### config.mk
export PLATFORM = ihp-sg13g2
export DESIGN_NAME = uart_reg_bridge
export DESIGN_NICKNAME = d
export VERILOG_FILES = /design/src/rtl/uart_reg_bridge.sv
export SDC_FILE = /design/constraint.sdc
export NUM_CORES = 1
export LEC_CHECK = 0
export BUFFER_PORTS_ARGS = -buffer_cell sg13g2_buf_2
export CELL_PAD_IN_SITES_DETAIL_PLACEMENT = 0
export CELL_PAD_IN_SITES_GLOBAL_PLACEMENT = 1
export CORE_MARGIN = 30
export CORE_UTILIZATION = 30
export CTS_CLUSTER_DIAMETER = 150
export CTS_CLUSTER_SIZE = 8
export DETAILED_ROUTE_END_ITERATION = 10
export PLACE_DENSITY = 0.5
export RECOVER_POWER = 100
export SYNTH_ARGS = -nofsm -noshare
export SYNTH_HDL_FRONTEND = slang
export SYNTH_SLANG_ARGS = --single-unit
### constraint.sdc
create_clock -name clk -period 4.2 [get_ports clk]
set_clock_uncertainty 0.2 [all_clocks]
set_input_delay 0.21 -clock clk [delete_from_list [all_inputs] [get_ports clk]]
set_output_delay 0.21 -clock clk [all_outputs]
set_load 0.01 [all_outputs]
### src/rtl/uart_reg_bridge.sv
// Byte-stream register bridge: decodes read/write frames from a receive FIFO,
// executes them against a small register file, and pushes a one-byte response.
//
// state    | meaning
// ---------+-------------------------------------------------------------
// IDLE     | wait for a command byte; unknown commands go straight to SEND
// GET_ADDR | pop the address byte (idle-byte timeout armed)
// GET_DATA | pop the write data byte (idle-byte timeout armed)
// EXEC     | one cycle: apply write / select read value, bump a counter
// SEND     | push the response byte once the transmit FIFO has room
module uart_reg_bridge #(
  parameter int unsigned TIMEOUT  = 50000,
  parameter logic [7:0]  ACK_BYTE = 8'h4B,
  parameter logic [7:0]  NAK_BYTE = 8'h3F
) (
  input  logic        clk,
  input  logic        rst,
  input  logic        rx_empty,
  input  logic [7:0]  rx_data,
  output logic        rx_rd,
  input  logic        tx_full,
  output logic        tx_wr,
  output logic [7:0]  tx_data,
  output logic [47:0] regs_out
);

  localparam logic [7:0] CMD_WR = 8'h57;
  localparam logic [7:0] CMD_RD = 8'h52;

  // Down-counter preloaded with TIMEOUT-1 on every pop; terminal count at zero.
  localparam int unsigned    TW       = (TIMEOUT > 1) ? $clog2(TIMEOUT) : 1;
  localparam logic [TW-1:0]  TMO_LOAD = TW'(TIMEOUT - 1);

  typedef enum logic [2:0] {
    IDLE,
    GET_ADDR,
    GET_DATA,
    EXEC,
    SEND
  } state_t;

  state_t        state, state_nxt;
  logic          armed;
  logic [7:0]    cmd_q, addr_q, wdata_q;
  logic [7:0]    resp_q, tx_hold_q;
  logic [47:0]   regs_q;
  logic [7:0]    frame_cnt, err_cnt;
  logic [TW-1:0] tmo_cnt;
  logic          tmo_hit;
  logic          cmd_valid;
  logic          exec_ok;
  logic [7:0]    exec_resp;

  assign cmd_valid = (rx_data == CMD_WR) || (rx_data == CMD_RD);
  assign regs_out  = regs_q;
  // Only a push moves tx_data; between pushes it shows the last byte sent.
  assign tx_data   = tx_wr ? resp_q : tx_hold_q;

  // State register; armed delays the first pop to the second edge after reset.
  always_ff @(posedge clk or negedge rst) begin
    if (!rst) begin
      state <= IDLE;
      armed <= 1'b0;
    end else begin
      state <= state_nxt;
      armed <= 1'b1;
    end
  end

  // Next-state decode and the pop/push strobes.
  always_comb begin
    state_nxt = state;
    rx_rd     = 1'b0;
    tx_wr     = 1'b0;
    tmo_hit   = 1'b0;
    case (state)
      IDLE: begin
        if (armed && !rx_empty) begin
          rx_rd     = 1'b1;
          state_nxt = cmd_valid ? GET_ADDR : SEND;
        end
      end
      GET_ADDR: begin
        if (!rx_empty) begin
          rx_rd     = 1'b1;
          state_nxt = (cmd_q == CMD_WR) ? GET_DATA : EXEC;
        end else if (tmo_cnt == '0) begin
          tmo_hit   = 1'b1;
          state_nxt = IDLE;
        end
      end
      GET_DATA: begin
        if (!rx_empty) begin
          rx_rd     = 1'b1;
          state_nxt = EXEC;
        end else if (tmo_cnt == '0) begin
          tmo_hit   = 1'b1;
          state_nxt = IDLE;
        end
      end
      EXEC: begin
        state_nxt = SEND;
      end
      SEND: begin
        if (!tx_full) begin
          tx_wr     = 1'b1;
          state_nxt = IDLE;
        end
      end
      default: begin
        state_nxt = IDLE;
      end
    endcase
  end

  // Frame decode: legality and the response byte for the frame held in cmd/addr.
  always_comb begin
    exec_ok   = 1'b0;
    exec_resp = NAK_BYTE;
    if (cmd_q == CMD_WR) begin
      if (addr_q <= 8'd5) begin
        exec_ok   = 1'b1;
        exec_resp = ACK_BYTE;
      end
    end else if (addr_q <= 8'd7) begin
      exec_ok = 1'b1;
      if (addr_q[2:0] == 3'd6) begin
        exec_resp = frame_cnt;
      end else if (addr_q[2:0] == 3'd7) begin
        exec_resp = err_cnt;
      end else begin
        for (int i = 0; i < 6; i++) begin
          if (addr_q[2:0] == 3'(i)) exec_resp = regs_q[8*i +: 8];
        end
      end
    end
  end

  // Datapath: byte capture, timeout timer, register file, counters, response.
  // Counter reads in EXEC see the pre-increment value since both share the edge.
  always_ff @(posedge clk or negedge rst) begin
    if (!rst) begin
      cmd_q     <= '0;
      addr_q    <= '0;
      wdata_q   <= '0;
      resp_q    <= '0;
      tx_hold_q <= '0;
      regs_q    <= '0;
      frame_cnt <= '0;
      err_cnt   <= '0;
      tmo_cnt   <= '0;
    end else begin
      if (rx_rd) begin
        tmo_cnt <= TMO_LOAD;
        case (state)
          IDLE:     cmd_q   <= rx_data;
          GET_ADDR: addr_q  <= rx_data;
          GET_DATA: wdata_q <= rx_data;
          default:  ;
        endcase
      end else if (((state == GET_ADDR) || (state == GET_DATA)) && (tmo_cnt != '0)) begin
        tmo_cnt <= tmo_cnt - 1'b1;
      end

      if ((state == IDLE) && rx_rd && !cmd_valid) begin
        resp_q  <= NAK_BYTE;
        err_cnt <= err_cnt + 8'd1;
      end

      if (tmo_hit) begin
        err_cnt <= err_cnt + 8'd1;
      end

      if (state == EXEC) begin
        resp_q <= exec_resp;
        if (exec_ok) begin
          frame_cnt <= frame_cnt + 8'd1;
          if (cmd_q == CMD_WR) begin
            for (int i = 0; i < 6; i++) begin
              if (addr_q[2:0] == 3'(i)) regs_q[8*i +: 8] <= wdata_q;
            end
          end
        end else begin
          err_cnt <= err_cnt + 8'd1;
        end
      end

      if (tx_wr) begin
        tx_hold_q <= resp_q;
      end
    end
  end

endmodule

==> flow_summary.html, run 1 <==
<table>
<tr><th>Metric</th><th>Value</th></tr>
<tr><th colspan="2">Place</th></tr>
<tr><td>Weighted congestion reported at the end of routability-driven placement</td><td>0.514</td></tr>
<tr><td>Post-detailed-placement half-perimeter wirelength</td><td>between 15,000 and 20,000 microns</td></tr>
<tr><td>Quantity of I/O buffers inserted on ports</td><td>69</td></tr>
<tr><th colspan="2">Clock network</th></tr>
<tr><td>TritonCTS clock tree</td><td>done</td></tr>
<tr><td>Worst-path clk slew</td><td>20 ps</td></tr>
<tr><td>Post_cts resized</td><td>0</td></tr>
<tr><td>Maximum count of clock buffers along a single path</td><td>3</td></tr>
<tr><td>Number of levels in the clock H-tree</td><td>5</td></tr>
<tr><td>Library cell used as clock root buffer</td><td>sg13g2_buf_8</td></tr>
<tr><td>Total CTS buffers</td><td>49</td></tr>
<tr><td>CTS Sinks</td><td>approximately 120</td></tr>
<tr><td>Worst-Skew Late Latency</td><td>between 300 and 400 ps</td></tr>
<tr><th colspan="2">Setup path</th></tr>
<tr><td>Data arrival time at the worst-slack endpoint</td><td>2400 ps</td></tr>
<tr><td>CP startpoint kind</td><td>register</td></tr>
<tr><td>CP Max Fanout</td><td>8</td></tr>
<tr><td>Setup Crit Path Kind</td><td>register to register</td></tr>
<tr><td>RR Startpoint</td><td>state[0]$_DFFE_PN0P_</td></tr>
<tr><td>Endpoint required time on the critical path</td><td>~4200 ps</td></tr>
<tr><td>Type of destination of the critical path</td><td>register</td></tr>
<tr><td>R2R Setup Slk</td><td>between 1500 and 2000 ps</td></tr>
<tr><td>Crit path launch</td><td>state[0]$_DFFE_PN0P_</td></tr>
<tr><th colspan="2">Global routing</th></tr>
<tr><td>Total congestion overflow after global routing</td><td>0</td></tr>
<tr><td>Number of global-route vias before repair</td><td>between 4,000 and 5,000</td></tr>
<tr><td>Pin count of the biggest net entering global routing</td><td>17</td></tr>
<tr><td>Antenna violations before repair</td><td>0</td></tr>
<tr><td>First-pass GRT wire length</td><td>around 35,000 microns</td></tr>
<tr><td>GR Util All Layers</td><td>0.0518</td></tr>
<tr><th colspan="2">Pwr</th></tr>
<tr><td>Peak supply drop</td><td>about 3600 uV</td></tr>
<tr><td>Leak</td><td>between 1000 and 1500 nW</td></tr>
<tr><td>Areal power density over the cells</td><td>325 nW/um^2</td></tr>
<tr><th colspan="2">STA</th></tr>
<tr><td>Fmax</td><td>about 420 MHz</td></tr>
<tr><td>Shortest clock period the worst path allows after layout</td><td>2360 ps</td></tr>
<tr><td>Least-Margin Pin Slew</td><td>around 940 ps</td></tr>
<tr><td>Hold Vio Cnt, Final</td><td>0</td></tr>
<tr><td>Max Slew Vio Count</td><td>0</td></tr>
<tr><td>Count of final setup violators</td><td>0</td></tr>
<tr><td>Max_slew headroom</td><td>0.624</td></tr>
<tr><td>Summed negative setup slack over all endpoints</td><td>0 ps</td></tr>
<tr><td>Fin Hold WS</td><td>approximately 81 ps</td></tr>
<tr><td>Setup repair after global routing missed its margin</td><td>no</td></tr>
<tr><td>Max-fanout violation count</td><td>1</td></tr>
<tr><td>Part of the cycle the worst path needs</td><td>0.562</td></tr>
<tr><th colspan="2">Layout</th></tr>
<tr><td>Leading cell type in the layout, fill and taps excluded</td><td>sg13g2_dfrbpq_1</td></tr>
<tr><td>Final Core Density</td><td>0.367</td></tr>
<tr><td>Diode count</td><td>0</td></tr>
<tr><td>Most frequent cells in the layout</td><td>sg13g2_dfrbpq_1, sg13g2_buf_1, sg13g2_mux2_1</td></tr>
<tr><td>Ratio of cells with drive above 1 in the final layout</td><td>0.0939</td></tr>
<tr><td>Signed area change from the synthesized netlist to the final layout</td><td>19.5%</td></tr>
<tr><td>Final-stage net count</td><td>about 640</td></tr>
<tr><th colspan="2">Logic synthesis</th></tr>
<tr><td>Avg Inst Size Synth</td><td>approximately 21 sq um</td></tr>
<tr><td>Number of instances in the synthesized netlist</td><td>about 500</td></tr>
<tr><td>Post-Syn Area</td><td>approximately 11,000 sq um</td></tr>
<tr><td>Primary flip-flop cell chosen by synthesis mapping</td><td>sg13g2_dfrbpq_1</td></tr>
<tr><td>Flops &amp; latches, synth</td><td>approximately 120</td></tr>
<tr><td>Number of warnings reported in the yosys synthesis log</td><td>1</td></tr>
<tr><td>Unique cell type count in the Yosys netlist</td><td>34</td></tr>
<tr><td>Synthesized Nets</td><td>between 500 and 600</td></tr>
<tr><td>Share of synthesized area occupied by flip-flops and latches</td><td>0.568</td></tr>
<tr><th colspan="2">Status</th></tr>
<tr><td>Result of the run</td><td>complete, but fails checks</td></tr>
<tr><td>Violations in the final reports</td><td>max-fanout violations</td></tr>
<tr><th colspan="2">Detailed routing</th></tr>
<tr><td>1st-iter DRT viols</td><td>about 220</td></tr>
<tr><td>Number of search-and-repair iterations in the first detailed-routing pass</td><td>4</td></tr>
<tr><td>Via-per-instance ratio</td><td>between 6 and 7</td></tr>
<tr><td>Metal4 routed WL</td><td>around 170 microns</td></tr>
<tr><td>Sum of routed wire length over all layers</td><td>roughly 24,000 microns</td></tr>
<tr><td>Vias</td><td>4,062</td></tr>
<tr><td>Length of routed Metal3 wiring</td><td>roughly 11,000 microns</td></tr>
<tr><td>Wl on Metal2</td><td>12,000 microns</td></tr>
<tr><td>Antenna viol nets, final</td><td>0</td></tr>
<tr><td>Wirelength per Cell</td><td>approximately 38 microns</td></tr>
<tr><td>DRC violations left</td><td>0</td></tr>
<tr><th colspan="2">Die</th></tr>
<tr><td>Die span in x</td><td>249 microns</td></tr>
<tr><td>Boundary Pins</td><td>70</td></tr>
<tr><td>Total Die Area</td><td>slightly above 60,000 sq um</td></tr>
<tr><td>Vertical die dimension</td><td>249 microns</td></tr>
<tr><td>Core Area</td><td>about 35,000 sq um</td></tr>
<tr><td>Number of rows created at floorplan</td><td>49</td></tr>
<tr><td>Initial Utilization</td><td>0.307</td></tr>
<tr><td>Tap Count</td><td>0</td></tr>
<tr><th colspan="2">Run</th></tr>
<tr><td>Number of maximum-capacitance violations</td><td>0</td></tr>
<tr><th colspan="2">Hold path</th></tr>
<tr><td>Hold Crit Start</td><td>resp_q[6]$_DFFE_PN0P_</td></tr>
<tr><td>Class of the tightest hold or removal check</td><td>register to register</td></tr>
</table>
registers in the layout, indices dropped and copies added, names as in the netlist, 8 cells and up:
signal	count
addr_q	8
cmd_q	8
err_cnt	8
frame_cnt	8
regs_out	48
resp_q	8
tmo_cnt	16
tx_hold_q	8
wdata_q	8
layout make-up:
cell class / instances / area (sq um)
clock inverters: 4 / 21.8
flip-flops and latches: 124 / 6070
multi-input cells: 309 / 4080
clock buffers: 49 / 1500
tie cells: 1 / 7.26
fillers: 2203 / 22100
repair buffers: 116 / 956
inverters: 25 / 136
repair_timing:
action,CTS,global route
setup buffers,0,0
hold endpoints to repair,30,0
hold buffers,11,0
worst max-delay path, stage by stage (launching register included):
cell	delay [ps]
sg13g2_dfrbpq_1	260
sg13g2_nand3b_1	230
sg13g2_nor3_1	280
sg13g2_nand3_1	210
sg13g2_nor3_1	760
sg13g2_mux2_1	300
report_power, final:
group | total (mW) | internal (mW) | switching (mW)
clock | 1.58 | 1.13 | 0.453
combinational | 0.551 | 0.269 | 0.282
sequential | 2.03 | 1.88 | 0.143
worst paths after layout:
check                                           end  cells after the start
setup reg to reg            regs_out[7]$_DFFE_PN0P_                      5
min in group asynchronous  regs_out[28]$_DFFE_PN0P_                      2
hold / removal                resp_q[6]$_DFFE_PN0P_                      2
setup / recovery            regs_out[7]$_DFFE_PN0P_                      5
max in group asynchronous    tmo_cnt[3]$_DFFE_PN0P_                      7
hold reg to reg               resp_q[6]$_DFFE_PN0P_                      2
per-stage QoR:
stage / cells / power (mW) / setup slack, ps / cell area [sq um]
after global placement: 564 / 2.60 / 2000 / 11200
after detailed placement: 564 / 2.61 / 1930 / 11200
after CTS: 628 / 4.20 / 1930 / 12900
after floorplan: 499 / 2.43 / 2740 / 10700
after global routing: 628 / 4.33 / 1670 / 12800
final: 628 / 4.16 / 1840 / 12800
kinds of logic (layout without fill, tap and decap cells):
group,after synthesis,in the layout,synth area share
DFF,124,124,0.568
and+or+nand+nor,133,133,0.117
xor gates and xnor gates,22,22,0.0299
buffers and inverters,65,194,0.0485
other,1,1,0.000679
muxes,95,95,0.180
AOI/OAI and AO/OA,59,59,0.0559
synthesized netlist by cell type, types with 5 or more instances:
cell | instances | area [sq um]
sg13g2_a221oi_1 | 5 | 72.6
sg13g2_nand4_1 | 10 | 109
sg13g2_nand2_1 | 32 | 232
sg13g2_nor2_1 | 19 | 138
sg13g2_buf_1 | 28 | 203
sg13g2_or4_1 | 6 | 87.1
sg13g2_nand3_1 | 9 | 81.6
sg13g2_mux2_1 | 85 | 1540
sg13g2_nor3_1 | 9 | 81.6
sg13g2_nor4_1 | 6 | 65.3
sg13g2_or2_1 | 8 | 72.6
sg13g2_nor2b_1 | 7 | 63.5
sg13g2_xnor2_1 | 11 | 160
sg13g2_nand2b_1 | 8 | 72.6
sg13g2_o21ai_1 | 22 | 200
sg13g2_buf_4 | 5 | 72.6
sg13g2_inv_1 | 25 | 136
sg13g2_a22oi_1 | 13 | 141
sg13g2_a21oi_1 | 16 | 145
sg13g2_nand3b_1 | 7 | 88.9
sg13g2_mux4_1 | 10 | 381
sg13g2_dfrbpq_1 | 124 | 6070
sg13g2_xor2_1 | 11 | 160
routing by layer:
metal / GRT usage / vias up / share of wire
Metal1: - / 2118 / -
Metal2: 0.120 / 1887 / 0.51
Metal3: 0.0901 / 53 / 0.48
Metal4: 0 / 4 / 0.0073
Metal5: 0 / - / 0.00059
Power figures use the tool's default switching activity.
==> run 2: changes to the inputs <==
Settings changed: PLACE_DENSITY 0.5 to 0.52.
Clock period 4.2 ns to 2 ns, I/O delays scaled along.
==> flow_summary.html, run 2 (same netlist as run 1, synthesis figures left out) <==
<table>
<tr><th>Metric</th><th>Value</th></tr>
<tr><th colspan="2">Status</th></tr>
<tr><td>Result of the run</td><td>complete, but fails checks</td></tr>
<tr><td>Violations in the final reports</td><td>max-fanout violations</td></tr>
<tr><th colspan="2">Pwr</th></tr>
<tr><td>Power share of the sequential group</td><td>0.485 (-0.002)</td></tr>
<tr><td>Peak supply drop</td><td>8520 uV (+140%)</td></tr>
<tr><td>Switching share of power</td><td>0.212 (+0.000897)</td></tr>
<tr><td>Switch Pwr</td><td>1.86 mW (+110%)</td></tr>
<tr><td>Clk pwr share</td><td>0.377 (-0.004)</td></tr>
<tr><td>Areal power density over the cells</td><td>675 nW/um^2 (+110%)</td></tr>
<tr><td>Overall power</td><td>8.78 mW (+110%)</td></tr>
<tr><td>Leak</td><td>1450 nW (-0.38%)</td></tr>
<tr><td>Internal Pwr Total</td><td>6.92 mW (+110%)</td></tr>
<tr><td>Part of the power in combinational logic</td><td>0.138 (+0.006)</td></tr>
<tr><th colspan="2">STA</th></tr>
<tr><td>Least-Margin Pin Slew</td><td>394 ps (-550 ps)</td></tr>
<tr><td>Max-fanout violation count</td><td>1 (unchanged)</td></tr>
<tr><td>Hold Vio Cnt, Final</td><td>0 (unchanged)</td></tr>
<tr><td>Shortest clock period the worst path allows after layout</td><td>1830 ps (-528 ps)</td></tr>
<tr><td>Max Slew Vio Count</td><td>0 (unchanged)</td></tr>
<tr><td>Part of the cycle the worst path needs</td><td>0.916 (+0.354)</td></tr>
<tr><td>Max_slew headroom</td><td>0.843 (+0.219)</td></tr>
<tr><td>Summed negative setup slack over all endpoints</td><td>0 ps (unchanged)</td></tr>
<tr><td>Fmax</td><td>546 MHz (+29%)</td></tr>
<tr><td>Fin Hold WS</td><td>83.6 ps (+2.36 ps)</td></tr>
<tr><td>Count of final setup violators</td><td>0 (unchanged)</td></tr>
<tr><td>Final setup slack of the worst path</td><td>168 ps (-1670 ps)</td></tr>
<tr><td>Setup repair after global routing missed its margin</td><td>no</td></tr>
<tr><th colspan="2">Place</th></tr>
<tr><td>Setup slack at placement</td><td>230 ps (-1700 ps)</td></tr>
<tr><td>Weighted congestion reported at the end of routability-driven placement</td><td>0.505 (-1.9%)</td></tr>
<tr><td>Post-detailed-placement half-perimeter wirelength</td><td>18,600 microns (+2.8%)</td></tr>
<tr><td>Quantity of I/O buffers inserted on ports</td><td>69 (unchanged)</td></tr>
<tr><th colspan="2">Clock network</th></tr>
<tr><td>Worst-Skew Late Latency</td><td>370 ps (about the same)</td></tr>
<tr><td>CTS Sinks</td><td>124 (unchanged)</td></tr>
<tr><td>Worst-path clk slew</td><td>20 ps (about the same)</td></tr>
<tr><td>Library cell used as clock root buffer</td><td>sg13g2_buf_8</td></tr>
<tr><td>TritonCTS clock tree</td><td>done</td></tr>
<tr><td>Number of levels in the clock H-tree</td><td>5 (unchanged)</td></tr>
<tr><td>Total CTS buffers</td><td>49 (unchanged)</td></tr>
<tr><td>Maximum count of clock buffers along a single path</td><td>3 (unchanged)</td></tr>
<tr><th colspan="2">Layout</th></tr>
<tr><td>Signed area change from the synthesized netlist to the final layout</td><td>21.6%</td></tr>
<tr><td>Most frequent cells in the layout</td><td>sg13g2_dfrbpq_1, sg13g2_buf_1, sg13g2_mux2_1</td></tr>
<tr><td>Diode count</td><td>0 (unchanged)</td></tr>
<tr><td>Flip-flop count of the largest register, all copies and words added</td><td>48 (unchanged)</td></tr>
<tr><td>Final-stage net count</td><td>663 (+3.9%)</td></tr>
<tr><td>Leading cell type in the layout, fill and taps excluded</td><td>sg13g2_dfrbpq_1</td></tr>
<tr><td>Filler instances</td><td>2,164 (-1.8%)</td></tr>
<tr><td>Ratio of cells with drive above 1 in the final layout</td><td>0.103 (+0.00865)</td></tr>
<tr><th colspan="2">Global routing</th></tr>
<tr><td>Antenna violations before repair</td><td>0 (unchanged)</td></tr>
<tr><td>Pin count of the biggest net entering global routing</td><td>17 (unchanged)</td></tr>
<tr><td>GR Util All Layers</td><td>0.0531 (+0.00136)</td></tr>
<tr><td>First-pass GRT wire length</td><td>36,000 microns (+2.7%)</td></tr>
<tr><td>Number of global-route vias before repair</td><td>4,656 (+3.4%)</td></tr>
<tr><td>Total congestion overflow after global routing</td><td>0 (unchanged)</td></tr>
<tr><th colspan="2">Run</th></tr>
<tr><td>Number of maximum-capacitance violations</td><td>0 (unchanged)</td></tr>
<tr><th colspan="2">Detailed routing</th></tr>
<tr><td>DRC violations left</td><td>0 (unchanged)</td></tr>
<tr><td>1st-iter DRT viols</td><td>241 (+11%)</td></tr>
<tr><td>Via-per-instance ratio</td><td>6.42 (-0.68%)</td></tr>
<tr><td>Wirelength per Cell</td><td>37.1 microns (-1.6%)</td></tr>
<tr><td>Sum of routed wire length over all layers</td><td>24,200 microns (+2.3%)</td></tr>
<tr><td>Antenna viol nets, final</td><td>0 (unchanged)</td></tr>
<tr><td>Number of search-and-repair iterations in the first detailed-routing pass</td><td>4 (unchanged)</td></tr>
<tr><td>Vias</td><td>4,195 (+3.3%)</td></tr>
<tr><th colspan="2">Die</th></tr>
<tr><td>Tap Count</td><td>0 (unchanged)</td></tr>
<tr><td>Vertical die dimension</td><td>249 microns (unchanged)</td></tr>
<tr><td>Boundary Pins</td><td>70 (unchanged)</td></tr>
<tr><td>Die span in x</td><td>249 microns (unchanged)</td></tr>
<tr><td>Number of rows created at floorplan</td><td>49 (unchanged)</td></tr>
<tr><td>Initial Utilization</td><td>0.307 (unchanged)</td></tr>
<tr><td>Total Die Area</td><td>61,900 sq um (unchanged)</td></tr>
<tr><td>Core Area</td><td>34,900 sq um (unchanged)</td></tr>
<tr><th colspan="2">Hold path</th></tr>
<tr><td>Class of the tightest hold or removal check</td><td>register to register</td></tr>
<tr><th colspan="2">Setup path</th></tr>
<tr><td>Endpoint required time on the critical path</td><td>2050 ps (-2190 ps)</td></tr>
<tr><td>Type of destination of the critical path</td><td>register</td></tr>
<tr><td>Setup Crit Path Kind</td><td>register to register</td></tr>
<tr><td>Top cell family by delay on the critical path</td><td>simple AND/OR/NAND/NOR gates</td></tr>
<tr><td>Number of buffers and inverters on the critical path</td><td>1 (+1)</td></tr>
<tr><td>Critical path, cell by cell</td><td>nand4_1 -&gt; nor4_1 -&gt; nand3_1 -&gt; nor3_1 -&gt; buf_1 -&gt; mux2_1</td></tr>
<tr><td>Data arrival time at the worst-slack endpoint</td><td>1880 ps (-520 ps)</td></tr>
<tr><td>Slowest cell on the critical path</td><td>sg13g2_nor4_1</td></tr>
<tr><td>CP Max Fanout</td><td>4 (-4)</td></tr>
<tr><td>Worst path max stage delay</td><td>280 ps (-480 ps)</td></tr>
<tr><td>CP startpoint kind</td><td>register</td></tr>
</table>
[run 2: cell count changes in the layout (fill, tap and decap cells not counted)]
cell and delta:
sg13g2_nor3_1 -1, sg13g2_a21oi_2 +1, sg13g2_buf_2 +5, sg13g2_nor3_2 +1, sg13g2_a21oi_1 -1, sg13g2_buf_1 +19
sg13g2_buf_8 +1
[run 2: power groups by stage]
stage	clock network (mW)	registers [mW]	logic, mW
floorplan	0	4.08	1.02
global placement	0	4.29	1.22
detailed placement	0	4.30	1.23
CTS	3.35	4.28	1.25
global route	3.48	4.31	1.35
finish	3.31	4.26	1.21
[run 2: per-stage QoR]
step	cell area, sq um	cells	util
6_report	13000	653	0.373
3_5_place_dp	11400	585	0.327
4_1_cts	13100	649	0.376
5_1_grt	13000	653	0.373
3_3_place_gp	11400	585	0.327
2_1_floorplan	10700	499	-
[run 2: final cells by class]
type                            instances  area [sq um]  area share
Clock buffer                           49          1500       0.116
Clock inverter                          4          21.8     0.00167
Inverter                               25           136      0.0105
Multi-Input combinational cell        309          4100       0.315
Sequential cell                       124          6070       0.467
Tie cell                                1          7.26    0.000558
Timing Repair Buffer                  141          1160      0.0895
[run 2: routing by layer]
metal / vias to the layer above / track usage / wire [microns] / share of wire
Metal1: 2174 / - / - / -
Metal3: 49 / 0.0888 / 11200 / 0.46
Metal5: - / 0 / 7 / 0.00029
Metal4: 2 / 0.000350 / 309 / 0.013
Metal2: 1970 / 0.127 / 12700 / 0.52
[run 2: final timing paths]
kind / start / endpoint / slack [ps] / depth (start not counted)
setup / recovery: cmd_q[0]$_DFFE_PN0P_ / regs_out[36]$_DFFE_PN0P_ / 170 / 6
hold / removal: resp_q[6]$_DFFE_PN0P_ / resp_q[6]$_DFFE_PN0P_ / 80 / 2
setup reg to reg: cmd_q[0]$_DFFE_PN0P_ / regs_out[36]$_DFFE_PN0P_ / 170 / 6
hold reg to reg: resp_q[6]$_DFFE_PN0P_ / resp_q[6]$_DFFE_PN0P_ / 80 / 2
max in group asynchronous: rst / tmo_cnt[14]$_DFFE_PN0P_ / 810 / 4
min in group asynchronous: rst / regs_out[14]$_DFFE_PN0P_ / 230 / 2
[run 2: worst register-to-register path, delay by kind of cell (launching register included)]
kind,cells,stage delay (ps)
simple gates,4,910
flops,1,190
buf+inv,1,220
mux,1,200
[run 2: what timing repair did]
item | CTS | global route
setup buffers | 0 | 4
resized for setup | 0 | 1
endpoints found under the setup margin | 0 | 9
hold endpoints to repair | 43 | 0
hold buffers | 11 | 0
==> run 3: changes to the inputs <==
Settings changed: CELL_PAD_IN_SITES_DETAIL_PLACEMENT 0 to not set, CELL_PAD_IN_SITES_GLOBAL_PLACEMENT 1 to not set, CORE_MARGIN 30 to not set, PLACE_DENSITY 0.52 to 0.43.
Clock period 2 ns to 2.15 ns, I/O delays scaled along.
==> flow_summary.html, run 3 (same netlist as run 1, synthesis figures left out) <==
<table>
<tr><th>Metric</th><th>Value</th></tr>
<tr><th colspan="2">Status</th></tr>
<tr><td>Result of the run</td><td>complete, but fails checks</td></tr>
<tr><td>Violations in the final reports</td><td>max-fanout violations</td></tr>
<tr><th colspan="2">Layout</th></tr>
<tr><td>Flip-flop count of the largest register, all copies and words added</td><td>48 (unchanged)</td></tr>
<tr><td>Final Core Density</td><td>0.369 (-0.00396)</td></tr>
<tr><td>Signed area change from the synthesized netlist to the final layout</td><td>20.3%</td></tr>
<tr><td>Final-stage net count</td><td>649 (-2.1%)</td></tr>
<tr><td>Ratio of cells with drive above 1 in the final layout</td><td>0.0970 (-0.00558)</td></tr>
<tr><td>Multi-input logic area</td><td>4080 sq um (-0.40%)</td></tr>
<tr><td>Leading cell type in the layout, fill and taps excluded</td><td>sg13g2_dfrbpq_1</td></tr>
<tr><td>Diode count</td><td>0 (unchanged)</td></tr>
<tr><td>Most frequent cells in the layout</td><td>sg13g2_dfrbpq_1, sg13g2_buf_1, sg13g2_mux2_1</td></tr>
<tr><td>Sequential Area</td><td>6070 sq um (unchanged)</td></tr>
<tr><td>Filler instances</td><td>2,151 (-0.60%)</td></tr>
<tr><td>Total non-filler cell area in the finished layout</td><td>12,900 sq um (-1.1%)</td></tr>
<tr><th colspan="2">Pwr</th></tr>
<tr><td>Areal power density over the cells</td><td>632 nW/um^2 (-6.4%)</td></tr>
<tr><td>Peak supply drop</td><td>10,700 uV (+25%)</td></tr>
<tr><td>Overall power</td><td>8.13 mW (-7.4%)</td></tr>
<tr><td>Leak</td><td>1460 nW (+0.69%)</td></tr>
<tr><th colspan="2">STA</th></tr>
<tr><td>Max-fanout violation count</td><td>1 (unchanged)</td></tr>
<tr><td>Least-Margin Pin Slew</td><td>432 ps (+37.7 ps)</td></tr>
<tr><td>Setup repair after global routing missed its margin</td><td>no</td></tr>
<tr><td>Fmax</td><td>between 500 and 600 MHz</td></tr>
<tr><td>Part of the cycle the worst path needs</td><td>0.899</td></tr>
<tr><td>Hold Vio Cnt, Final</td><td>0 (unchanged)</td></tr>
<tr><td>Summed negative setup slack over all endpoints</td><td>0 ps (unchanged)</td></tr>
<tr><td>Shortest clock period the worst path allows after layout</td><td>about 1900 ps</td></tr>
<tr><td>Max Slew Vio Count</td><td>0 (unchanged)</td></tr>
<tr><td>Count of final setup violators</td><td>0 (unchanged)</td></tr>
<tr><td>Max_slew headroom</td><td>0.828 (-0.0150)</td></tr>
<tr><th colspan="2">Global routing</th></tr>
<tr><td>Antenna violations before repair</td><td>0 (unchanged)</td></tr>
<tr><td>Total congestion overflow after global routing</td><td>0 (unchanged)</td></tr>
<tr><td>First-pass GRT wire length</td><td>34,300 microns (-4.8%)</td></tr>
<tr><td>GR Util All Layers</td><td>0.0616 (+0.00847)</td></tr>
<tr><td>Layer carrying the most global-route usage</td><td>Metal2</td></tr>
<tr><td>Pin count of the biggest net entering global routing</td><td>17 (unchanged)</td></tr>
<tr><td>Metal2 usage</td><td>0.141 (+0.0140)</td></tr>
<tr><td>Metal4 layer usage reported by global route</td><td>0 (-0.000350)</td></tr>
<tr><td>Number of global-route vias before repair</td><td>4,498 (-3.4%)</td></tr>
<tr><td>Metal3 Track Usage GR</td><td>0.108 (+0.0196)</td></tr>
<tr><th colspan="2">Clock network</th></tr>
<tr><td>CTS Sinks</td><td>124 (unchanged)</td></tr>
<tr><td>Maximum count of clock buffers along a single path</td><td>3 (unchanged)</td></tr>
<tr><td>Number of buffers inserted to repair setup after CTS</td><td>0 (unchanged)</td></tr>
<tr><td>TritonCTS clock tree</td><td>done</td></tr>
<tr><td>Worst-path clk slew</td><td>20 ps (about the same)</td></tr>
<tr><td>Number of levels in the clock H-tree</td><td>5 (unchanged)</td></tr>
<tr><td>Worst-Skew Late Latency</td><td>380 ps (about the same)</td></tr>
<tr><td>Library cell used as clock root buffer</td><td>sg13g2_buf_8</td></tr>
<tr><td>Hold-fix buffer count after cts</td><td>11 (unchanged)</td></tr>
<tr><td>Total CTS buffers</td><td>49 (unchanged)</td></tr>
<tr><td>Post_cts resized</td><td>0 (unchanged)</td></tr>
<tr><th colspan="2">Setup path</th></tr>
<tr><td>Endpoint required time on the critical path</td><td>1840 ps (-210 ps)</td></tr>
<tr><td>Type of destination of the critical path</td><td>output pin</td></tr>
<tr><td>Setup Crit Path Kind</td><td>register to output pin</td></tr>
<tr><td>Data arrival time at the worst-slack endpoint</td><td>1630 ps (-250 ps)</td></tr>
<tr><td>CP startpoint kind</td><td>register</td></tr>
<tr><td>CP Max Fanout</td><td>8 (+4)</td></tr>
<tr><th colspan="2">Hold path</th></tr>
<tr><td>Class of the tightest hold or removal check</td><td>register to register</td></tr>
<tr><th colspan="2">Detailed routing</th></tr>
<tr><td>Sum of routed wire length over all layers</td><td>22,800 microns (-5.9%)</td></tr>
<tr><td>Antenna viol nets, final</td><td>0 (unchanged)</td></tr>
<tr><td>DRC violations left</td><td>0 (unchanged)</td></tr>
<tr><td>1st-iter DRT viols</td><td>155 (-36%)</td></tr>
<tr><td>Wirelength per Cell</td><td>35.7 microns (-3.8%)</td></tr>
<tr><td>Number of search-and-repair iterations in the first detailed-routing pass</td><td>4 (unchanged)</td></tr>
<tr><td>Via-per-instance ratio</td><td>6.49 (+1.1%)</td></tr>
<tr><td>Vias</td><td>4,149 (-1.1%)</td></tr>
<tr><th colspan="2">Die</th></tr>
<tr><td>Number of rows created at floorplan</td><td>49 (unchanged)</td></tr>
<tr><td>Vertical die dimension</td><td>224 microns (-10%)</td></tr>
<tr><td>Die span in x</td><td>224 microns (-10%)</td></tr>
<tr><td>Total Die Area</td><td>50,100 sq um (-19%)</td></tr>
<tr><td>Boundary Pins</td><td>70 (unchanged)</td></tr>
<tr><td>Initial Utilization</td><td>0.307 (unchanged)</td></tr>
<tr><td>Tap Count</td><td>0 (unchanged)</td></tr>
<tr><td>Core Area</td><td>34,900 sq um (unchanged)</td></tr>
<tr><th colspan="2">Place</th></tr>
<tr><td>Weighted congestion reported at the end of routability-driven placement</td><td>0.505 (unchanged)</td></tr>
<tr><td>Standard cell area after detailed placement</td><td>11,300 sq um (-0.91%)</td></tr>
<tr><td>Quantity of I/O buffers inserted on ports</td><td>69 (unchanged)</td></tr>
<tr><td>Post-detailed-placement half-perimeter wirelength</td><td>17,200 microns (-7.3%)</td></tr>
<tr><th colspan="2">Run</th></tr>
<tr><td>Number of maximum-capacitance violations</td><td>0 (unchanged)</td></tr>
</table>
run 3: per-stage QoR:
stage / worst slack, ps / cells / hold slack, ps
after floorplan: 686 / 499 / 4.51
after detailed placement: 313 / 575 / 71.9
final: 217 / 639 / 81.3
after CTS: 172 / 639 / 77.6
after global routing: 38.7 / 639 / 91.7
after global placement: 375 / 575 / 71.0
run 3: power breakdown:
part / internal [mW] / switching [mW]
sequential: 3.68 / 0.288
combinational: 0.532 / 0.539
clock: 2.21 / 0.886
total: 6.41 / 1.71
run 3: final timing paths:
kind                                       start                        to  slack, ps  cells past startpoint
setup reg to reg            state[0]$_DFFE_PN0P_  regs_out[33]$_DFFE_PN0P_        310                      6
max in group asynchronous                    rst  regs_out[14]$_DFFE_PN0P_        650                      5
setup / recovery            state[1]$_DFFE_PN0P_                tx_data[2]        220                      6
hold / removal             resp_q[6]$_DFFE_PN0P_     resp_q[6]$_DFFE_PN0P_         80                      2
hold reg to reg            resp_q[6]$_DFFE_PN0P_     resp_q[6]$_DFFE_PN0P_         80                      2
min in group asynchronous                    rst  frame_cnt[4]$_DFFE_PN0P_        470                      3
run 3: per-layer routing:
layer / wire (microns) / share of wire
Metal2: 11600 / 0.51
Metal3: 11100 / 0.49
Metal4: 157 / 0.0069
Metal5: 4 / 0.00018
run 3: worst max-delay path: stages, from the launching register on:
cell             delay (ps)
sg13g2_dfrbpq_1         170
sg13g2_buf_1            140
sg13g2_nor2_1           170
sg13g2_nand3_1          320
sg13g2_buf_1            180
sg13g2_o21ai_1          150
sg13g2_buf_1            130
run 3: final cells by class:
| class | instances | area share |
|---|---|---|
| tie | 1 | 0.000564 |
| clock inverter | 4 | 0.00169 |
| timing repair buffer | 127 | 0.0810 |
| clock buffer | 49 | 0.117 |
| inverter | 25 | 0.0106 |
| sequential | 124 | 0.472 |
| multi-input combinational | 309 | 0.317 |
